`src/rtl/lut_cfg_pkg.sv`:
```
`default_nettype none
// ============================================================================
// Module      : lut_cfg_pkg
// Description : Shared constants and FSM state type for the LUT config loader.
//               Optional parity frame enabled by macro LUT_CFG_PARITY_EN.
// Revision    : 1.0
// ============================================================================
package lut_cfg_pkg;

    localparam int ADDR_W_DEFAULT = 4;
    localparam int CFG_BITS       = 2 ** ADDR_W_DEFAULT;

`ifdef LUT_CFG_PARITY_EN
    localparam int PARITY_BITS = 1;
`else
    localparam int PARITY_BITS = 0;
`endif

    localparam int FRAME_BITS = CFG_BITS + PARITY_BITS;

    typedef enum logic [1:0] {
        ST_IDLE  = 2'd0,
        ST_SHIFT = 2'd1,
        ST_WRITE = 2'd2,
        ST_DONE  = 2'd3
    } state_t;

endpackage
`default_nettype wire

```
`src/rtl/lut_cfg_loader_if.sv`:
```
`default_nettype none
// ============================================================================
// Module      : lut_cfg_loader_if
// Description : Serial frame input and LUT write-port bundle of the loader.
// Revision    : 1.0
// ============================================================================
interface lut_cfg_loader_if #(
    parameter int ADDR_W = lut_cfg_pkg::ADDR_W_DEFAULT
);
    logic              i_frame_start;
    logic              i_shift_valid;
    logic              i_sdi;
    logic [ADDR_W-1:0] o_addr;
    logic              o_data;
    logic              o_config_enable;
    logic              o_busy;
    logic              o_done;
    logic              o_err;

    modport master (
        output i_frame_start, i_shift_valid, i_sdi,
        input  o_addr, o_data, o_config_enable, o_busy, o_done, o_err
    );

    modport slave (
        input  i_frame_start, i_shift_valid, i_sdi,
        output o_addr, o_data, o_config_enable, o_busy, o_done, o_err
    );
endinterface
`default_nettype wire

```
`src/rtl/lut_cfg_shreg.sv`:
```
`default_nettype none
// ============================================================================
// Module      : lut_cfg_shreg
// Description : MSB-first shift register with clear and parallel read port.
// Revision    : 1.0
// ============================================================================
module lut_cfg_shreg #(
    parameter int WIDTH = 16
) (
    input  wire logic             clk,
    input  wire logic             rst_n,
    input  wire logic             i_clr,
    input  wire logic             i_shift_en,
    input  wire logic             i_sdi,
    output logic      [WIDTH-1:0] o_q
);

    logic [WIDTH-1:0] r_q;

    // A clear combined with a shift loads the new bit as the first of a frame.
    always_ff @(posedge clk or negedge rst_n) begin
        if (!rst_n) begin
            r_q <= '0;
        end else if (i_clr) begin
            r_q <= {{(WIDTH-1){1'b0}}, i_shift_en & i_sdi};
        end else if (i_shift_en) begin
            r_q <= {r_q[WIDTH-2:0], i_sdi};
        end
    end

    assign o_q = r_q;

endmodule
`default_nettype wire

```
`src/rtl/lut_cfg_loader.sv`:
```
`default_nettype none
// ============================================================================
// Module      : lut_cfg_loader
// Description : Receives a serial LUT configuration frame and replays it as
//               one registered LUT write per address. Macro LUT_CFG_PARITY_EN
//               adds a trailing even-parity bit and frame rejection.
// Revision    : 1.0
// ============================================================================
module lut_cfg_loader
    import lut_cfg_pkg::*;
#(
    parameter int ADDR_W = ADDR_W_DEFAULT
) (
    input  wire logic       clk,
    input  wire logic       rst_n,
    input  wire logic       ena,
    lut_cfg_loader_if.slave bus
);

    localparam int C_DATA_BITS  = 2 ** ADDR_W;
    localparam int C_FRAME_BITS = C_DATA_BITS + PARITY_BITS;
    localparam int C_CNT_W      = $clog2(C_FRAME_BITS + 1);
    localparam logic [C_CNT_W-1:0] C_LAST_BIT  = C_CNT_W'(C_FRAME_BITS - 1);
    localparam logic [C_CNT_W-1:0] C_CNT_ONE   = C_CNT_W'(1);
    localparam logic [ADDR_W-1:0]  C_LAST_ADDR = {ADDR_W{1'b1}};
    localparam logic [ADDR_W-1:0]  C_ADDR_ONE  = ADDR_W'(1);

    state_t                 r_state,   w_next_state;
    logic [C_CNT_W-1:0]     r_bit_cnt, w_next_cnt;
    logic [ADDR_W-1:0]      r_wr_addr, w_next_wr_addr;
    logic [C_DATA_BITS-1:0] w_shadow;
    logic                   w_clr, w_shift;
    logic                   w_cfg_en, w_data, w_done, w_busy;
    logic [ADDR_W-1:0]      w_addr;
    logic                   r_cfg_en, r_data, r_done, r_busy;
    logic [ADDR_W-1:0]      r_addr;
`ifdef LUT_CFG_PARITY_EN
    logic                   w_err, r_err;
`endif

    lut_cfg_shreg #(
        .WIDTH (C_DATA_BITS)
    ) u_shreg (
        .clk        (clk),
        .rst_n      (rst_n),
        .i_clr      (w_clr & ena),
        .i_shift_en (w_shift & ena),
        .i_sdi      (bus.i_sdi),
        .o_q        (w_shadow)
    );

    always_ff @(posedge clk or negedge rst_n) begin
        if (!rst_n) begin
            r_state   <= ST_IDLE;
            r_bit_cnt <= '0;
            r_wr_addr <= '0;
            r_cfg_en  <= 1'b0;
            r_addr    <= '0;
            r_data    <= 1'b0;
            r_done    <= 1'b0;
            r_busy    <= 1'b0;
        end else if (ena) begin
            r_state   <= w_next_state;
            r_bit_cnt <= w_next_cnt;
            r_wr_addr <= w_next_wr_addr;
            r_cfg_en  <= w_cfg_en;
            r_addr    <= w_addr;
            r_data    <= w_data;
            r_done    <= w_done;
            r_busy    <= w_busy;
        end
    end

    always_comb begin
        w_next_state   = r_state;
        w_next_cnt     = r_bit_cnt;
        w_next_wr_addr = r_wr_addr;
        w_clr          = 1'b0;
        w_shift        = 1'b0;
        w_cfg_en       = 1'b0;
        w_addr         = '0;
        w_data         = 1'b0;
        w_done         = 1'b0;
`ifdef LUT_CFG_PARITY_EN
        w_err          = 1'b0;
`endif
        case (r_state)
            ST_IDLE, ST_SHIFT: begin
                if (bus.i_frame_start) begin
                    w_next_state = ST_SHIFT;
                    w_clr        = 1'b1;
                    w_shift      = bus.i_shift_valid;
                    w_next_cnt   = bus.i_shift_valid ? C_CNT_ONE : '0;
                end else if (r_state == ST_SHIFT && bus.i_shift_valid) begin
                    if (r_bit_cnt == C_LAST_BIT) begin
                        w_next_cnt = '0;
`ifdef LUT_CFG_PARITY_EN
                        // Trailing bit is parity, never shifted into the shadow.
                        if (bus.i_sdi != ^w_shadow) begin
                            w_err        = 1'b1;
                            w_next_state = ST_IDLE;
                        end else begin
                            w_next_state = ST_WRITE;
                        end
`else
                        w_shift      = 1'b1;
                        w_next_state = ST_WRITE;
`endif
                    end else begin
                        w_shift    = 1'b1;
                        w_next_cnt = r_bit_cnt + C_CNT_ONE;
                    end
                end
            end
            ST_WRITE: begin
                w_cfg_en = 1'b1;
                w_addr   = r_wr_addr;
                w_data   = w_shadow[r_wr_addr];
                if (r_wr_addr == C_LAST_ADDR) begin
                    w_next_state   = ST_DONE;
                    w_next_wr_addr = '0;
                end else begin
                    w_next_wr_addr = r_wr_addr + C_ADDR_ONE;
                end
            end
            ST_DONE: begin
                w_done       = 1'b1;
                w_next_state = ST_IDLE;
            end
            default: w_next_state = ST_IDLE;
        endcase
        // Busy stays high through the final registered write beat.
        w_busy = (w_next_state == ST_SHIFT) || (w_next_state == ST_WRITE) ||
                 (r_state == ST_WRITE);
    end

`ifdef LUT_CFG_PARITY_EN
    always_ff @(posedge clk or negedge rst_n) begin
        if (!rst_n) begin
            r_err <= 1'b0;
        end else if (ena) begin
            r_err <= w_err;
        end
    end
    assign bus.o_err = r_err;
`else
    assign bus.o_err = 1'b0;
`endif

    assign bus.o_config_enable = r_cfg_en;
    assign bus.o_addr          = r_addr;
    assign bus.o_data          = r_data;
    assign bus.o_done          = r_done;
    assign bus.o_busy          = r_busy;

endmodule
`default_nettype wire
```
`src/flat_wrapper.sv`:
```
// flat-port wrapper written by rule: the top's interface ports become plain ports
module lut_cfg_loader_flat import lut_cfg_pkg::*;
#(
    parameter int ADDR_W = ADDR_W_DEFAULT
)
  (clk, rst_n, ena, bus_i_frame_start, bus_i_shift_valid, bus_i_sdi, bus_o_addr, bus_o_data, bus_o_config_enable, bus_o_busy, bus_o_done, bus_o_err);
  lut_cfg_loader_if #(.ADDR_W(ADDR_W)) bus_i ();
  input  wire logic clk;
  input  wire logic rst_n;
  input  wire logic ena;
  input wire logic [$bits(bus_i.i_frame_start)-1:0] bus_i_frame_start;
  input wire logic [$bits(bus_i.i_shift_valid)-1:0] bus_i_shift_valid;
  input wire logic [$bits(bus_i.i_sdi)-1:0] bus_i_sdi;
  output wire logic [$bits(bus_i.o_addr)-1:0] bus_o_addr;
  output wire logic [$bits(bus_i.o_data)-1:0] bus_o_data;
  output wire logic [$bits(bus_i.o_config_enable)-1:0] bus_o_config_enable;
  output wire logic [$bits(bus_i.o_busy)-1:0] bus_o_busy;
  output wire logic [$bits(bus_i.o_done)-1:0] bus_o_done;
  output wire logic [$bits(bus_i.o_err)-1:0] bus_o_err;
  assign bus_i.i_frame_start = bus_i_frame_start;
  assign bus_i.i_shift_valid = bus_i_shift_valid;
  assign bus_i.i_sdi = bus_i_sdi;
  assign bus_o_addr = bus_i.o_addr;
  assign bus_o_data = bus_i.o_data;
  assign bus_o_config_enable = bus_i.o_config_enable;
  assign bus_o_busy = bus_i.o_busy;
  assign bus_o_done = bus_i.o_done;
  assign bus_o_err = bus_i.o_err;
  lut_cfg_loader #(.ADDR_W(ADDR_W)) u_core (.clk(clk), .rst_n(rst_n), .ena(ena), .bus(bus_i));
endmodule
```
`config.mk`:
```
export PLATFORM = asap7
export DESIGN_NAME = lut_cfg_loader_flat
export DESIGN_NICKNAME = d
export VERILOG_FILES = /design/src/rtl/lut_cfg_pkg.sv /design/src/rtl/lut_cfg_loader_if.sv /design/src/rtl/lut_cfg_shreg.sv /design/src/rtl/lut_cfg_loader.sv /design/src/flat_wrapper.sv
export SDC_FILE = /design/constraint.sdc
export NUM_CORES = 1
export LEC_CHECK = 0
export ABC_CLOCK_PERIOD_IN_PS = 314
export BUFFER_PORTS_ARGS = -buffer_cell BUFx2_ASAP7_75t_R
export CORE_ASPECT_RATIO = 1.1
export CORE_MARGIN = 1.2
export CORE_UTILIZATION = 50
export CORNER = TC
export DETAILED_ROUTE_END_ITERATION = 10
export PLACE_DENSITY = 0.66
export SYNTH_ARGS = -nofsm -noshare
export SYNTH_HDL_FRONTEND = slang
export SYNTH_HIERARCHICAL = 1
export SYNTH_MINIMUM_KEEP_SIZE = 0
export SYNTH_SLANG_ARGS = --single-unit
```
`constraint.sdc`:
```
# times in ps, capacitances in fF
create_clock -name clk -period 314 [get_ports clk]
set_clock_uncertainty 15 [all_clocks]
set_input_delay 78.5 -clock clk [delete_from_list [all_inputs] [get_ports clk]]
set_output_delay 78.5 -clock clk [all_outputs]
set_load 0.5 [all_outputs]
```
==> key figures <==
Layout
  • Fillcell total: approximately 290
  • Number of antenna diodes: 0
  • Share of cells above drive strength 1: between 20% and 30%
  • Final nets: approximately 250
  • Cell Count, Final, Fillers Out: a little under 300
  • Layout area overhead: 17.0%

Drt
  • DR vias: 1,769
  • Post-route DRC: 0
  • M4 WL: approximately 33 um
  • Via-to-Cell Ratio: approximately 6
  • M3 routed WL: ~250 um
  • Routed WL: 464 um
  • Pre-antenna DRT Iters: 3
  • Routed WL per cell: 1.56 um
  • DRT iter0 DRCs: 36
  • WL M2: roughly 180 um
  • Post-route ant nets: 0

Setup path
  • Worst R2R Setup Slack: about 15 ps
  • Critical Path RT: 332 ps
  • CP Class: reg -> reg
  • Worst r2r src: u_core/r_state[1]
  • Largest fanout on the critical path: 33
  • Startpoint types: flip-flop
  • Crit. End Element: flip-flop
  • Arr. time, crit path: 317 ps
  • Reg2Reg Depth: 7
  • Worst R2R End: u_core/u_shreg/o_q[12]

CTS
  • Number of buffers created by CTS: 5
  • CTS tree: done
  • Post-CTS Setup Repair Bufs: 0
  • CTS H-tree lvls: 2
  • Post-CTS resize count: 0
  • Worst-Skew Late Latency: 51 ps
  • Clock Root Buffer: BUFx2
  • CTS Sinks: 35
  • CTS max path bufs: 2
  • Cts hold-fix bufs: 0
  • Clock transition at path regs: approximately 31 ps

Global routing
  • GRT Residual Overflow: 0
  • Tot GR Track Use: 6.41%
  • Vias in the first global route: 1,674
  • First-pass GRT wire length: approximately 780 um
  • Pin count of the biggest net entering global routing: 36

STA
  • Slew headroom: 50.7%
  • Part of the cycle the worst path needs: between 90% and 100%
  • Unrepaired setup endpoints after global routing: false
  • Post-route setup TNS: 0 ps
  • Fmax: 3340 MHz
  • Final min period: between 200 and 300 ps
  • Final setup fails: 0
  • Final hold violations: 0
  • Max Slew Vio Count: 0
  • Final hold slack: 27.6 ps
  • Worst slew pin tran: roughly 160 ps

Place
  • HPWL Detailed: ~340 um
  • Dpl cells: between 200 and 300
  • Port Buffers: 13
  • Placer's final routability congestion estimate: between 0.5 and 0.6

Floorplanning
  • Die height: ~10 um
  • Initial Util: between 50% and 60%
  • Total core area: roughly 50 um^2
  • Die width: 9.39 um
  • # rows: 27
  • # IOs: 15
  • Die area: around 95 um^2

Worst hold path
  • Hold_sp: bus_i_sdi
  • Hold Crit Depth: 2
  • WHS Endpoint: u_core/u_shreg/o_q[0]
  • Worst hold path type: in -> reg

Synthesis
  • Post-synthesis async set-or-reset flop share: between 90% and 100%
  • Synth Flop Type: DFFASRHQNx1
  • Netlist cell types: 31
  • Mapped Cells: ~190
  • Synth Register Bits: 35
  • YS warnings: 34
  • Post-synth design cell area: between 20 and 30 um^2
  • Mean Syn Cell Area: about 0.14 um^2
  • Seq/Total Area, Yosys: between 40% and 50%

Flow run
  • # Max-Cap Violations: 0

Power and ir drop
  • Worst vdd ir: 1680 uV
  • Pwr Total: around 260 uW
  • Cell leakage power: 0.0211 uW
  • PwrDens: around 8000 nW/um^2

Status
  • Status: finished clean
==> power by group <==
part,total [uW],internal (uW),switching (uW)
combinational,52.3,24.7,27.5
clock,81.7,40.5,41.2
sequential,123,110,12.6
==> synth_stat cells (2+ instances only) <==
| cell | instances | area [um^2] |
|---|---|---|
| OR4x1 | 2 | 0.204 |
| NOR2x1 | 5 | 0.437 |
| AND2x2 | 5 | 0.437 |
| INVx1 | 38 | 1.66 |
| AND3x1 | 3 | 0.262 |
| BUFx2 | 2 | 0.146 |
| AOI21x1 | 2 | 0.233 |
| NAND2x1 | 20 | 1.75 |
| AO21x1 | 12 | 1.05 |
| OA21x2 | 5 | 0.510 |
| XNOR2x2 | 4 | 0.642 |
| OR2x2 | 2 | 0.175 |
| AO22x1 | 2 | 0.262 |
| DFFASRHQNx1 | 35 | 13.3 |
| BUFx6f | 3 | 0.437 |
| OR3x1 | 11 | 0.962 |
| OA211x2 | 22 | 2.57 |
| TIEHIx1 | 2 | 0.0875 |
==> layer usage <==
layer	part of all wire, %	GRT usage [%]	up-vias
M5	1.3	1.49	0
M2	39	13.8	985
M7	0	0	-
M6	0	0	0
M3	53	13.6	88
M1	-	-	683
M4	7.1	2.15	13
==> layout by cell type, fill, tap and decap left out, types with 4 or more instances in the layout <==
cell          n
OA21x2        5
OA211x2      22
AND2x2        5
AO21x1       12
DFFASRHQNx1  35
BUFx3         7
OR3x1        11
XNOR2x2       4
NAND2x1      20
INVx1        38
NOR2x1        5
BUFx2        19
TIEHIx1      35
==> worst max-delay path: stages, from the launching register on <==
cell         delay (ps)
DFFASRHQNx1          85
NAND2x2              29
OR3x1                24
OA21x2               26
NOR2x1               13
BUFx6f               32
NAND2x1              18
OA211x2              28
==> logic make-up after synthesis <==
kind of cell | count (synthesis) | share of synthesized area, %
compound gates | 47 | 19.4
xor+xnor | 5 | 2.98
buf+inv | 46 | 9.93
flops | 35 | 49.4
other cells | 3 | 0.488
simple gates | 52 | 17.9
==> cell type report <==
cell class / instances / area (um^2) / share of cell area, %
timing repair buffer: 21 / 1.71 / 5.42
clock buffer: 8 / 0.787 / 2.50
tap: 54 / 1.57 / 5.01
inverter: 39 / 1.74 / 5.52
tie: 36 / 1.57 / 5.01
multi-input combinational: 104 / 10.8 / 34.4
sequential: 35 / 13.3 / 42.2
==> metrics by stage <==
stage | cell area (um^2) | worst slack [ps] | util (%)
floorplan | 28.3 | 10.2 | -
global placement | 30.7 | 11.6 | 60.9
detailed placement | 30.7 | 8.92 | 60.9
CTS | 31.4 | 20.1 | 62.4
global route | 31.4 | 8.37 | 62.4
finish | 31.4 | 15.0 | 62.4
==> sequential cells by signal (all words and copies together) (netlist names) <==
register / cells
u_core/u_shreg/o_q: 16
u_core/bus.o_done: 1
u_core/bus.o_busy: 1
u_core/r_state: 2
u_core/bus.o_config_enable: 1
u_core/r_bit_cnt: 5
u_core/bus.o_data: 1
u_core/bus.o_addr: 4
u_core/r_wr_addr: 4
==> worst max-delay path by stage <==
| stage | from | end |
|---|---|---|
| after floorplan | ena | u_core/u_shreg/o_q[10] |
| after global placement | ena | u_core/u_shreg/o_q[10] |
| after detailed placement | ena | u_core/u_shreg/o_q[2] |
| after CTS | u_core/r_state[1] | u_core/u_shreg/o_q[8] |
| after global routing | u_core/r_state[1] | u_core/u_shreg/o_q[11] |
| final | u_core/r_state[1] | u_core/u_shreg/o_q[12] |
Note: power is estimated with default switching activity, not from simulation.
